[src/rtl/connect_ser_des_pkg.sv]
// Shared definitions for the connect_ser_des serial link.
// Holds the default word width, the frame length, the line levels used on
// the internal serial wire and the state encodings of both link ends.
package connect_ser_des_pkg;

  // Default parallel word width and resulting frame length (start + data + stop).
  localparam int DATA_W_DEF = 8;
  localparam int FRAME_LEN  = DATA_W_DEF + 2;

  // Serial line levels.
  localparam logic LINE_IDLE  = 1'b1;
  localparam logic LINE_START = 1'b0;
  localparam logic LINE_STOP  = 1'b1;

  // Serializer states.
  typedef enum logic [1:0] {
    TX_IDLE  = 2'd0,
    TX_START = 2'd1,
    TX_DATA  = 2'd2,
    TX_STOP  = 2'd3
  } tx_state_e;

  // Deserializer states.
  typedef enum logic [1:0] {
    RX_IDLE = 2'd0,
    RX_DATA = 2'd1,
    RX_STOP = 2'd2
  } rx_state_e;

  // Frame length for an arbitrary payload width.
  function automatic int frame_len(input int data_w);
    return data_w + 2;
  endfunction

endpackage

[src/rtl/connect_ser_des_des_rx.sv]
// Deserializer: detects a start bit while idle, shifts in DATA_W bits MSB
// first and publishes the word only when a valid stop bit follows.
// Ports:
//   i_clk       system clock, rising edge
//   i_nreset    asynchronous active-low reset
//   i_ser_line  serial line from the serializer
//   o_data      last correctly framed word (registered)
module des_rx
  import connect_ser_des_pkg::*;
#(
  parameter int DATA_W = DATA_W_DEF
) (
  input  logic              i_clk,
  input  logic              i_nreset,
  input  logic              i_ser_line,
  output logic [DATA_W-1:0] o_data
);

  localparam int CNT_W = $clog2(DATA_W + 1);

  rx_state_e         r_state;
  logic [DATA_W-1:0] r_shreg;
  logic [CNT_W-1:0]  r_cnt;
  logic [DATA_W-1:0] r_out;

  // Receive sequencer; start bits are only recognised in IDLE, so zero data bits never restart a frame.
  always_ff @(posedge i_clk or negedge i_nreset) begin
    if (!i_nreset) begin
      r_state <= RX_IDLE;
      r_shreg <= '0;
      r_cnt   <= '0;
      r_out   <= '0;
    end else begin
      case (r_state)
        RX_IDLE: begin
          if (i_ser_line == LINE_START) begin
            r_cnt   <= '0;
            r_state <= RX_DATA;
          end else begin
            r_state <= RX_IDLE;
          end
        end
        RX_DATA: begin
          r_shreg <= {r_shreg[DATA_W-2:0], i_ser_line};
          r_cnt   <= r_cnt + CNT_W'(1);
          if (r_cnt == CNT_W'(DATA_W - 1)) begin
            r_state <= RX_STOP;
          end else begin
            r_state <= RX_DATA;
          end
        end
        // A missing stop bit discards the word; either way go back to hunting.
        RX_STOP: begin
          if (i_ser_line == LINE_STOP) begin
            r_out <= r_shreg;
          end else begin
            r_out <= r_out;
          end
          r_state <= RX_IDLE;
        end
        default: begin
          r_state <= RX_IDLE;
          r_shreg <= '0;
          r_cnt   <= '0;
          r_out   <= '0;
        end
      endcase
    end
  end

  assign o_data = r_out;

endmodule

[src/rtl/connect_ser_des_ser_tx.sv]
// Serializer: loads a parallel word and sends it as start bit, DATA_W data
// bits MSB first, stop bit, with frames running back to back.
// Ports:
//   i_clk       system clock, rising edge
//   i_nreset    asynchronous active-low reset
//   i_data      parallel word, sampled only at the load edge
//   o_ser_line  registered serial line (idle level 1)
module ser_tx
  import connect_ser_des_pkg::*;
#(
  parameter int DATA_W = DATA_W_DEF
) (
  input  logic              i_clk,
  input  logic              i_nreset,
  input  logic [DATA_W-1:0] i_data,
  output logic              o_ser_line
);

  localparam int CNT_W = $clog2(DATA_W + 1);

  tx_state_e         r_state;
  logic [DATA_W-1:0] r_shreg;
  logic [CNT_W-1:0]  r_cnt;
  logic              r_ser_line;

  // Frame sequencer: the line register always holds the level of the current state.
  always_ff @(posedge i_clk or negedge i_nreset) begin
    if (!i_nreset) begin
      r_state    <= TX_IDLE;
      r_shreg    <= '0;
      r_cnt      <= '0;
      r_ser_line <= LINE_IDLE;
    end else begin
      case (r_state)
        // Leaving IDLE or STOP is the load edge: capture the word, drive start bit.
        TX_IDLE, TX_STOP: begin
          r_shreg    <= i_data;
          r_cnt      <= '0;
          r_ser_line <= LINE_START;
          r_state    <= TX_START;
        end
        TX_START: begin
          r_ser_line <= r_shreg[DATA_W-1];
          r_shreg    <= {r_shreg[DATA_W-2:0], 1'b0};
          r_cnt      <= CNT_W'(1);
          r_state    <= TX_DATA;
        end
        // r_cnt counts data bits already placed on the line.
        TX_DATA: begin
          if (r_cnt == CNT_W'(DATA_W)) begin
            r_ser_line <= LINE_STOP;
            r_state    <= TX_STOP;
          end else begin
            r_ser_line <= r_shreg[DATA_W-1];
            r_shreg    <= {r_shreg[DATA_W-2:0], 1'b0};
            r_cnt      <= r_cnt + CNT_W'(1);
          end
        end
        default: begin
          r_state    <= TX_IDLE;
          r_shreg    <= '0;
          r_cnt      <= '0;
          r_ser_line <= LINE_IDLE;
        end
      endcase
    end
  end

  assign o_ser_line = r_ser_line;

endmodule

[src/rtl/connect_ser_des.sv]
// Top: a serializer and a deserializer joined by one internal serial wire.
// Ports:
//   clk       system clock, rising edge
//   nreset    asynchronous active-low reset
//   in_comp   parallel word to transmit
//   out_comp  last word received correctly over the internal link
module connect_ser_des
  import connect_ser_des_pkg::*;
#(
  parameter int DATA_W = DATA_W_DEF
) (
  input  logic              clk,
  input  logic              nreset,
  input  logic [DATA_W-1:0] in_comp,
  output logic [DATA_W-1:0] out_comp
);

  logic ser_line;

  ser_tx #(.DATA_W(DATA_W)) u_ser_tx (
    .i_clk      (clk),
    .i_nreset   (nreset),
    .i_data     (in_comp),
    .o_ser_line (ser_line)
  );

  des_rx #(.DATA_W(DATA_W)) u_des_rx (
    .i_clk      (clk),
    .i_nreset   (nreset),
    .i_ser_line (ser_line),
    .o_data     (out_comp)
  );

endmodule

[config.mk]
export PLATFORM = ihp-sg13g2
export DESIGN_NAME = connect_ser_des
export DESIGN_NICKNAME = d
export VERILOG_FILES = /design/src/rtl/connect_ser_des_pkg.sv /design/src/rtl/connect_ser_des_des_rx.sv /design/src/rtl/connect_ser_des_ser_tx.sv /design/src/rtl/connect_ser_des.sv
export SDC_FILE = /design/constraint.sdc
export NUM_CORES = 1
export LEC_CHECK = 0
export ABC_CLOCK_PERIOD_IN_PS = 1100
export BUFFER_PORTS_ARGS = -buffer_cell sg13g2_buf_2
export CAP_MARGIN = 5
export CORE_AREA = 17 17 104 107
export DETAILED_ROUTE_END_ITERATION = 10
export DIE_AREA = 0 0 121 124
export GPL_TIMING_DRIVEN = 0
export SYNTH_ARGS = -nofsm -noshare
export SYNTH_HDL_FRONTEND = slang
export SYNTH_SLANG_ARGS = --single-unit
[constraint.sdc]
create_clock -name clk -period 1.1 [get_ports clk]
set_input_delay 0 -clock clk [delete_from_list [all_inputs] [get_ports clk]]
set_output_delay 0 -clock clk [all_outputs]
set_load 0.005 [all_outputs]
==> metrics.txt, run 1 <==
Max Slew Vio Count=0; Metal4 wire len=36 microns; RSZ-0062 raised after global routing=no; P_leak=approximately 280 nW; Mapped Nets=150; sequential fraction of the synthesis area=0.624; CP Data Arrival Time=around 1.1 ns; Critical Path RT=1.21 ns; worst r2r src=u_ser_tx.r_state[1]$_DFFE_PN0P_; Final Wtd Congestion=0.491; Worst-Margin Slew=between 0.3 and 0.4 ns; IO Pins=18; Die H=~120 microns; commonest non-fill, non-tap cell in the layout=dfrbpq_1; Final Hold Vio Count=0; final worst-path cycle share=0.888; Place WS=approximately 0.0063 ns; most used cell along the critical path=mux2_1; status=complete, no violations; final non-filler cell total=between 150 and 200; Final ANT Viol Nets=0; Worst Hold Depth=3; initial antenna violation count=0; core area=7510 sq um; final setup violation count=0; worst hold path type=primary input to flip-flop; fraction of layout cells with a size suffix above 1=0.187; design area=3330 sq um; TritonCTS buffer count=9; global-route wire length before repair=between 7 and 8 mm; Worst Setup Path Type=flip-flop to flip-flop; Metal3 routed WL=2.06 mm; clock sinks=37; final worst slack=0.124 ns; post-placement cell count=approximately 170; Initial DRC Count=75; syn_area_per_cell=just over 20 sq um; drt pass-1 iters=4; Routed WL=between 4 and 5 mm; Post-CTS Setup Inserts=0; wl on Metal2=roughly 2.4 mm; Die ar.=between 15000 and 20000 sq um; tap cells=0; Post-Synthesis Cells=140; Hold Crit Start=in_comp[3]; Worst-Skew Late Latency=around 0.22 ns; Residual DRC=0; CTS tree=done; DP Wirelength=approximately 3.4 mm; number of synthesized register bits=37; crit path max-delay cell type=dfrbpq_1; Mapped Area=slightly below 3000 sq um; clk buf depth=2; fin crit period=a little under 1 ns; overall routing resource usage=0.0461; Worst Skew=0.00513 ns; Die W=roughly 120 microns; WL per Instance=~25 microns; Vias per Instance=about 6.2; global route total overflow=0; R2R Path End=u_ser_tx.r_shreg[4]$_DFFE_PN0P_; Startpoint Class=flip-flop; worst vdd ir=~7.3 mV; H-tree depth=3; Area Overhead vs Synth=14.5%; Yosys cell types=20; max-fanout violation count=0; vias in the first global route=1240; most frequent cells in the layout=dfrbpq_1, buf_2, o21ai_1; crit path cell chain=xor2_1, buf_2, buf_4, mux2_1, mux2_1; vias after detailed routing=approximately 1100; Fmax=around 1000 MHz; crit path max fanout=8; R2R depth=5; Pwr Density=approximately 750 nW/um^2; Fillers=roughly 450; CTS root buf=buf_4; diode count=0; # nets final=approximately 190; std cell rows=23; setup_tns=0 ns; CP max stage delay=around 0.22 ns; largest net degree at the start of global routing=9; R2R setup slack=roughly 0.12 ns; clock-pin slew on the worst setup and hold paths=0.04 ns; hold worst-path end=u_ser_tx.r_shreg[3]$_DFFE_PN0P_; Max-Cap Viols=0; placed cell area=between 3000 and 4000 sq um; PortBufs=17; crit end category=flip-flop; starting density of the core=0.387; relative slew slack=0.864; Yosys warnings=1
-- kinds of logic (layout without fill, tap and decap cells) --
group / count (synthesis) / in the layout / synth area share
simple gates: 36 / 36 / 0.114
buf+inv: 14 / 56 / 0.0300
xor+xnor: 7 / 7 / 0.0350
compound gates: 32 / 32 / 0.110
mux: 14 / 14 / 0.0874
flops: 37 / 37 / 0.624
-- area by class of cell --
| class | instances | area (sq um) | share of cell area |
|---|---|---|---|
| multi-input combinational | 89 | 1020 | 0.305 |
| buffer | 5 | 38.1 | 0.0114 |
| sequential | 37 | 1810 | 0.544 |
| clock buffer | 9 | 131 | 0.0392 |
| timing repair buffer | 30 | 267 | 0.0801 |
| clock inverter | 3 | 16.3 | 0.00490 |
| inverter | 9 | 49.0 | 0.0147 |
-- worst max path at each step --
stage                                       to                       startpoint  slack (ns)
2_1_floorplan  u_ser_tx.r_shreg[7]$_DFFE_PN0P_  u_ser_tx.r_state[0]$_DFFE_PN0P_        0.19
3_3_place_gp   u_ser_tx.r_shreg[5]$_DFFE_PN0P_  u_ser_tx.r_state[0]$_DFFE_PN0P_        0.09
3_5_place_dp   u_ser_tx.r_shreg[1]$_DFFE_PN0P_  u_ser_tx.r_state[1]$_DFFE_PN0P_       0.006
4_1_cts        u_ser_tx.r_shreg[4]$_DFFE_PN0P_  u_ser_tx.r_state[0]$_DFFE_PN0P_        0.05
5_1_grt        u_ser_tx.r_shreg[2]$_DFFE_PN0P_  u_ser_tx.r_state[1]$_DFFE_PN0P_        0.04
6_report       u_ser_tx.r_shreg[4]$_DFFE_PN0P_  u_ser_tx.r_state[1]$_DFFE_PN0P_        0.12
-- flip-flops by register name, summed over array words and instances (netlist names) --
register,count
u_des_rx.r_state,2
u_ser_tx.r_cnt,4
u_ser_tx.r_shreg,8
u_des_rx.r_cnt,4
u_des_rx.o_data,8
u_des_rx.r_shreg,8
u_ser_tx.r_state,2
u_ser_tx.o_ser_line,1
-- worst max-delay path: cells and delay by family (launching register included) --
kind / cells / cell delay (ns)
xor gates and xnor gates: 1 / 0.13
buffers and inverters: 2 / 0.22
DFF: 1 / 0.22
muxes: 2 / 0.29
-- layer usage --
metal   share of wire  global-route usage  vias up
Metal1              -                   -      601
Metal3           0.45              0.0767       11
Metal4         0.0079                   0        0
Metal2           0.54               0.111      508
Metal5              0                   0        -
-- stage by stage --
step / hold slack [ns] / total power, mW / utilization
final: 0.0592 / 2.48 / 0.443
after global routing: 0.0492 / 2.57 / 0.443
after CTS: 0.0496 / 2.50 / 0.441
after detailed placement: 0.239 / 1.89 / 0.419
after global placement: 0.222 / 1.88 / 0.407
after floorplan: 0.0970 / 1.84 / -
-- cell usage after synthesis (all sizes together) --
cell type | n | area share
a21o | 1 | 0.0044
a22oi | 15 | 0.056
and2 | 1 | 0.0031
buf | 5 | 0.013
dfrbpq | 37 | 0.62
inv | 9 | 0.017
mux2 | 14 | 0.087
nand2 | 3 | 0.0075
nand2b | 13 | 0.044
nand3 | 6 | 0.019
nor2 | 5 | 0.012
nor2b | 3 | 0.0094
nor3 | 4 | 0.015
o21ai | 16 | 0.050
or2 | 1 | 0.0031
xnor2 | 2 | 0.010
xor2 | 5 | 0.025
-- timing repair --
action,in CTS,in global routing
hold buffers,1,0
endpoints found under the hold margin,1,0
gates resized for setup,1,4
endpoints found under the setup margin,2,10
-- where the power goes --
group	switching, mW	internal, mW	total (mW)
logic	0.0404	0.0335	0.0739
clock network	0.299	0.307	0.607
registers	0.0145	1.79	1.80
Power figures use the tool's default switching activity.
==> run 2, diff against run 1 <==
- MAX_ROUTING_LAYER: default -> Metal4
- RECOVER_POWER: default -> 50
==> metrics.txt, run 2 (same netlist as run 1, synthesis figures left out) <==
Startpoint Class=flip-flop; starting density of the core=0.387; global route total overflow=0; commonest non-fill, non-tap cell in the layout=dfrbpq_1; status=complete, no violations; global-route wire length before repair=7.60 mm; Die H=around 120 microns; final worst-path cycle share=0.889; setup_tns=0 ns; Metal3 routed WL=between 2 and 2.5 mm; tap cells=0; design area=3320 sq um; Worst-Skew Late Latency=about 0.22 ns; crit path max fanout=8; Finished Core Util=0.442; Final ANT Viol Nets=0; CP Data Arrival Time=roughly 1.1 ns; Critical Path RT=about 1.2 ns; vias after detailed routing=1139; Net Sw Power=between 0.3 and 0.4 mW; placed cell area=between 3000 and 4000 sq um; clock-pin slew on the worst setup and hold paths=about 0.040 ns; Fillers=451; std cell rows=23; RSZ-0062 raised after global routing=no; final setup violation count=0; Seq pwr share=0.727; Max-Cap Viols=0; max-fanout violation count=0; Vias per Instance=approximately 6.3; TritonCTS buffer count=9; post-placement cell count=roughly 170; vias in the first global route=1249; fraction of layout cells with a size suffix above 1=0.159; Max Slew Vio Count=0; WL per Instance=~25 microns; DR top layer=Metal4; area of the multi-input gates=slightly above 1000 sq um; fin crit period=a little under 1 ns; H-tree depth=3; Die W=approximately 120 microns; Routed WL=about 4.5 mm; crit end category=flip-flop; clock network power share=0.244; largest net degree at the start of global routing=9; most frequent cells in the layout=dfrbpq_1, buf_1, o21ai_1; core area=7510 sq um; Worst Setup Path Type=flip-flop to flip-flop; Metal4 wire len=between 10 and 15 microns; initial antenna violation count=0; final non-filler cell total=about 180; drt pass-1 iters=4; worst hold path type=primary input to flip-flop; clock sinks=37; CTS tree=done; relative slew slack=0.865; Initial DRC Count=between 80 and 90; Residual DRC=0; Die ar.=between 15000 and 20000 sq um; overall routing resource usage=0.0637; DP Wirelength=about 3.4 mm; clk buf depth=2; PortBufs=17; # nets final=191; Pint=roughly 2.1 mW; diode count=0; wl on Metal2=between 2 and 2.5 mm; FF+latch area=about 1800 sq um; Final Wtd Congestion=roughly 0.6; Final Hold Vio Count=0; Place WS=between 0.006 and 0.007 ns; worst vdd ir=around 7.4 mV; switching part of the total=0.142; IO Pins=18; P_leak=280 nW; Comb pwr share=0.029; hold slack final=0.0586 ns; Area Overhead vs Synth=14.2%; Fmax=about 1000 MHz; final worst slack=approximately 0.12 ns; Pwr Density=~750 nW/um^2; CTS root buf=buf_4; Tot Pwr=around 2.5 mW; Worst Skew=between 0.004 and 0.005 ns; Worst-Margin Slew=approximately 0.34 ns
run 2: cell types whose count changed in the layout (fill, tap and decap cells not counted):
cell,before,now
buf_2,19,14
buf_1,14,19
run 2: worst paths after layout:
check	from	to	slack, ns	depth (start not counted)
max in group asynchronous	nreset	u_des_rx.o_data[3]$_DFFE_PN0P_	0.67	3
min in group asynchronous	nreset	u_ser_tx.o_ser_line$_DFF_PN1_	0.09	2
worst min-delay path	in_comp[3]	u_ser_tx.r_shreg[3]$_DFFE_PN0P_	0.06	3
worst max register to register	u_ser_tx.r_state[1]$_DFFE_PN0P_	u_ser_tx.r_shreg[4]$_DFFE_PN0P_	0.12	5
worst min register to register	u_ser_tx.r_shreg[7]$_DFFE_PN0P_	u_ser_tx.o_ser_line$_DFF_PN1_	0.28	1
worst max-delay path	u_ser_tx.r_state[1]$_DFFE_PN0P_	u_ser_tx.r_shreg[4]$_DFFE_PN0P_	0.12	5
run 2: repair_timing:
item,CTS,global route
hold buffers,1,0
endpoints found under the setup margin,2,11
setup buffers,0,0
resized for setup,1,4
hold endpoints to repair,1,0
run 2: cell type report:
cell class / instances / area share
clock inverter: 3 / 0.00492
buffer: 5 / 0.0115
inverter: 9 / 0.0148
clock buffer: 9 / 0.0393
timing repair buffer: 30 / 0.0776
multi-input combinational: 89 / 0.306
sequential: 37 / 0.546
run 2: power groups by stage:
stage | logic, mW | registers [mW] | clock network, mW
finish | 0.0721 | 1.80 | 0.607
global route | 0.0808 | 1.80 | 0.684
CTS | 0.0744 | 1.80 | 0.625
detailed placement | 0.0717 | 1.82 | 0
global placement | 0.0632 | 1.82 | 0
floorplan | 0.0228 | 1.82 | 0
run 2: worst max-delay path, cell delays in order, from the launching register on:
cell and delay [ns]:
dfrbpq_1 0.22, xor2_1 0.13, buf_2 0.10, buf_4 0.12, mux2_1 0.17, mux2_1 0.12
run 2: routing by layer:
layer | vias up | track usage
Metal5 | - | -
Metal1 | 602 | -
Metal4 | 0 | 0
Metal3 | 8 | 0.0769
Metal2 | 529 | 0.111
==> run 3, diff against run 2 <==
- CORE_AREA: 17 17 104 107 -> 17 17 91 94
- DIE_AREA: 0 0 121 124 -> 0 0 108 111
- PLACE_DENSITY: default -> 0.77
==> metrics.txt, run 3 (same netlist as run 1, synthesis figures left out) <==
Fmax=about 980 MHz; Startpoint Class=flip-flop; clock sinks=37; max-fanout violation count=0; fraction of layout cells with a size suffix above 1=0.154; tap cells=0; Initial DRC Count=45; crit path max-delay cell type=dfrbpq_1; Max Slew Vio Count=0; Metal3 Use GR=0.0874; worst r2r src=u_ser_tx.r_state[1]$_DFFE_PN0P_; global route total overflow=0; vias after detailed routing=~1200; largest net degree at the start of global routing=9; Metal4 global-route usage=0; CP Data Arrival Time=~1.1 ns; Most Crowded Layer GR=Metal2; Pwr Density=~750 nW/um^2; CTS root buf=buf_4; relative slew slack=0.870; Worst-Margin Slew=around 0.33 ns; core area=5270 sq um; setup_tns=0 ns; global-route wire length before repair=7.43 mm; FF+latch area=between 1500 and 2000 sq um; Worst Skew=between 0.006 and 0.007 ns; std cell rows=19; Worst Setup Path Type=flip-flop to flip-flop; clock-pin slew on the worst setup and hold paths=0.04 ns; critical path startpoint=u_ser_tx.r_state[1]$_DFFE_PN0P_; crit end category=flip-flop; Die W=about 110 microns; area of the multi-input gates=just over 1000 sq um; Final Wtd Congestion=approximately 0.6; Metal2 usage=0.152; Critical Path RT=between 1 and 1.5 ns; initial antenna violation count=0; starting density of the core=0.551; Worst Path Buf+Inv=2; clk buf depth=2; H-tree depth=3; Residual DRC=0; crit path max fanout=8; Post-CTS Setup Inserts=0; Max-Cap Viols=0; DP Wirelength=roughly 3.2 mm; Final Hold Vio Count=0; design area=~3300 sq um; Die ar.=between 10000 and 15000 sq um; status=complete, no violations; RSZ-0062 raised after global routing=no; crit path cell chain=xor2_1, buf_2, buf_2, mux2_1, mux2_1; worst hold path type=primary input to flip-flop; TritonCTS buffer count=9; PortBufs=17; Area Overhead vs Synth=13.8%; CTS tree=done; Vias per Instance=around 6.3; Final ANT Viol Nets=0; most frequent cells in the layout=dfrbpq_1, buf_1, buf_2, o21ai_1, a22oi_1; Fillers=approximately 260; Hold Crit Start=in_comp[2]; vias in the first global route=between 1000 and 1500; WL per Instance=about 24 microns; Routed WL=4.42 mm; CP max stage delay=around 0.23 ns; placed cell area=between 3000 and 4000 sq um; Largest delay share family, worst path=multiplexers; drt pass-1 iters=4; diode count=0; P_leak=between 100 and 150 nW; IO Pins=18; fin crit period=~1 ns; worst vdd ir=roughly 7.4 mV; overall routing resource usage=0.0806; final setup violation count=0; Die H=roughly 110 microns; commonest non-fill, non-tap cell in the layout=dfrbpq_1; final worst-path cycle share=0.923; Worst-Skew Late Latency=between 0.2 and 0.25 ns; # nets final=191
[run 3: worst paths after layout]
check                                                  end  slack, ns  cells past startpoint
max in group asynchronous    u_ser_tx.r_cnt[3]$_DFFE_PN0P_       0.70                      3
hold / removal             u_ser_tx.r_shreg[2]$_DFFE_PN0P_       0.06                      3
setup / recovery           u_ser_tx.r_shreg[6]$_DFFE_PN0P_       0.08                      5
min in group asynchronous  u_ser_tx.r_state[0]$_DFFE_PN0P_       0.10                      2
hold reg to reg              u_ser_tx.o_ser_line$_DFF_PN1_       0.29                      1
setup reg to reg           u_ser_tx.r_shreg[6]$_DFFE_PN0P_       0.08                      5
[run 3: layout make-up]
cell class | instances | share of cell area
Multi-Input combinational cell | 89 | 0.304
Sequential cell | 37 | 0.548
Clock buffer | 9 | 0.0395
Timing Repair Buffer | 30 | 0.0768
Buffer | 5 | 0.0115
Inverter | 9 | 0.0148
Clock inverter | 3 | 0.00494
[run 3: per-stage QoR]
| step | power (mW) | util | std cells | hold slack, ns | worst slack, ns |
|---|---|---|---|---|---|
| 4_1_cts | 2.50 | 0.625 | 181 | 0.00470 | 0.00400 |
| 5_1_grt | 2.57 | 0.627 | 182 | 0.0566 | 0.0149 |
| 3_5_place_dp | 1.89 | 0.597 | 169 | 0.243 | 0.0162 |
| 3_3_place_gp | 1.88 | 0.580 | 157 | 0.220 | 0.0808 |
| 2_1_floorplan | 1.84 | - | 140 | 0.0970 | 0.185 |
| 6_report | 2.49 | 0.627 | 182 | 0.0632 | 0.0843 |
[run 3: worst reg2reg max path, stage delays in order, from the launching register on]
cell	delay (ns)
dfrbpq_1	0.23
xor2_1	0.13
buf_2	0.10
buf_2	0.14
mux2_1	0.19
mux2_1	0.11
[run 3: per-layer routing]
metal | wire, microns | up-vias
Metal1 | - | 599
Metal2 | 2390 | 544
Metal3 | 1980 | 12
Metal4 | 40 | 0
Metal5 | 0 | -
[run 3: timing repair]
action,4_1_cts,5_1_grt
endpoints found under the hold margin,0,1
hold buffers,0,1
endpoints found under the setup margin,0,7
gates resized for setup,0,2
[run 3: power breakdown]
part           internal [mW]  switching, mW
clock network          0.308          0.304
registers               1.79         0.0142
logic                 0.0320         0.0397
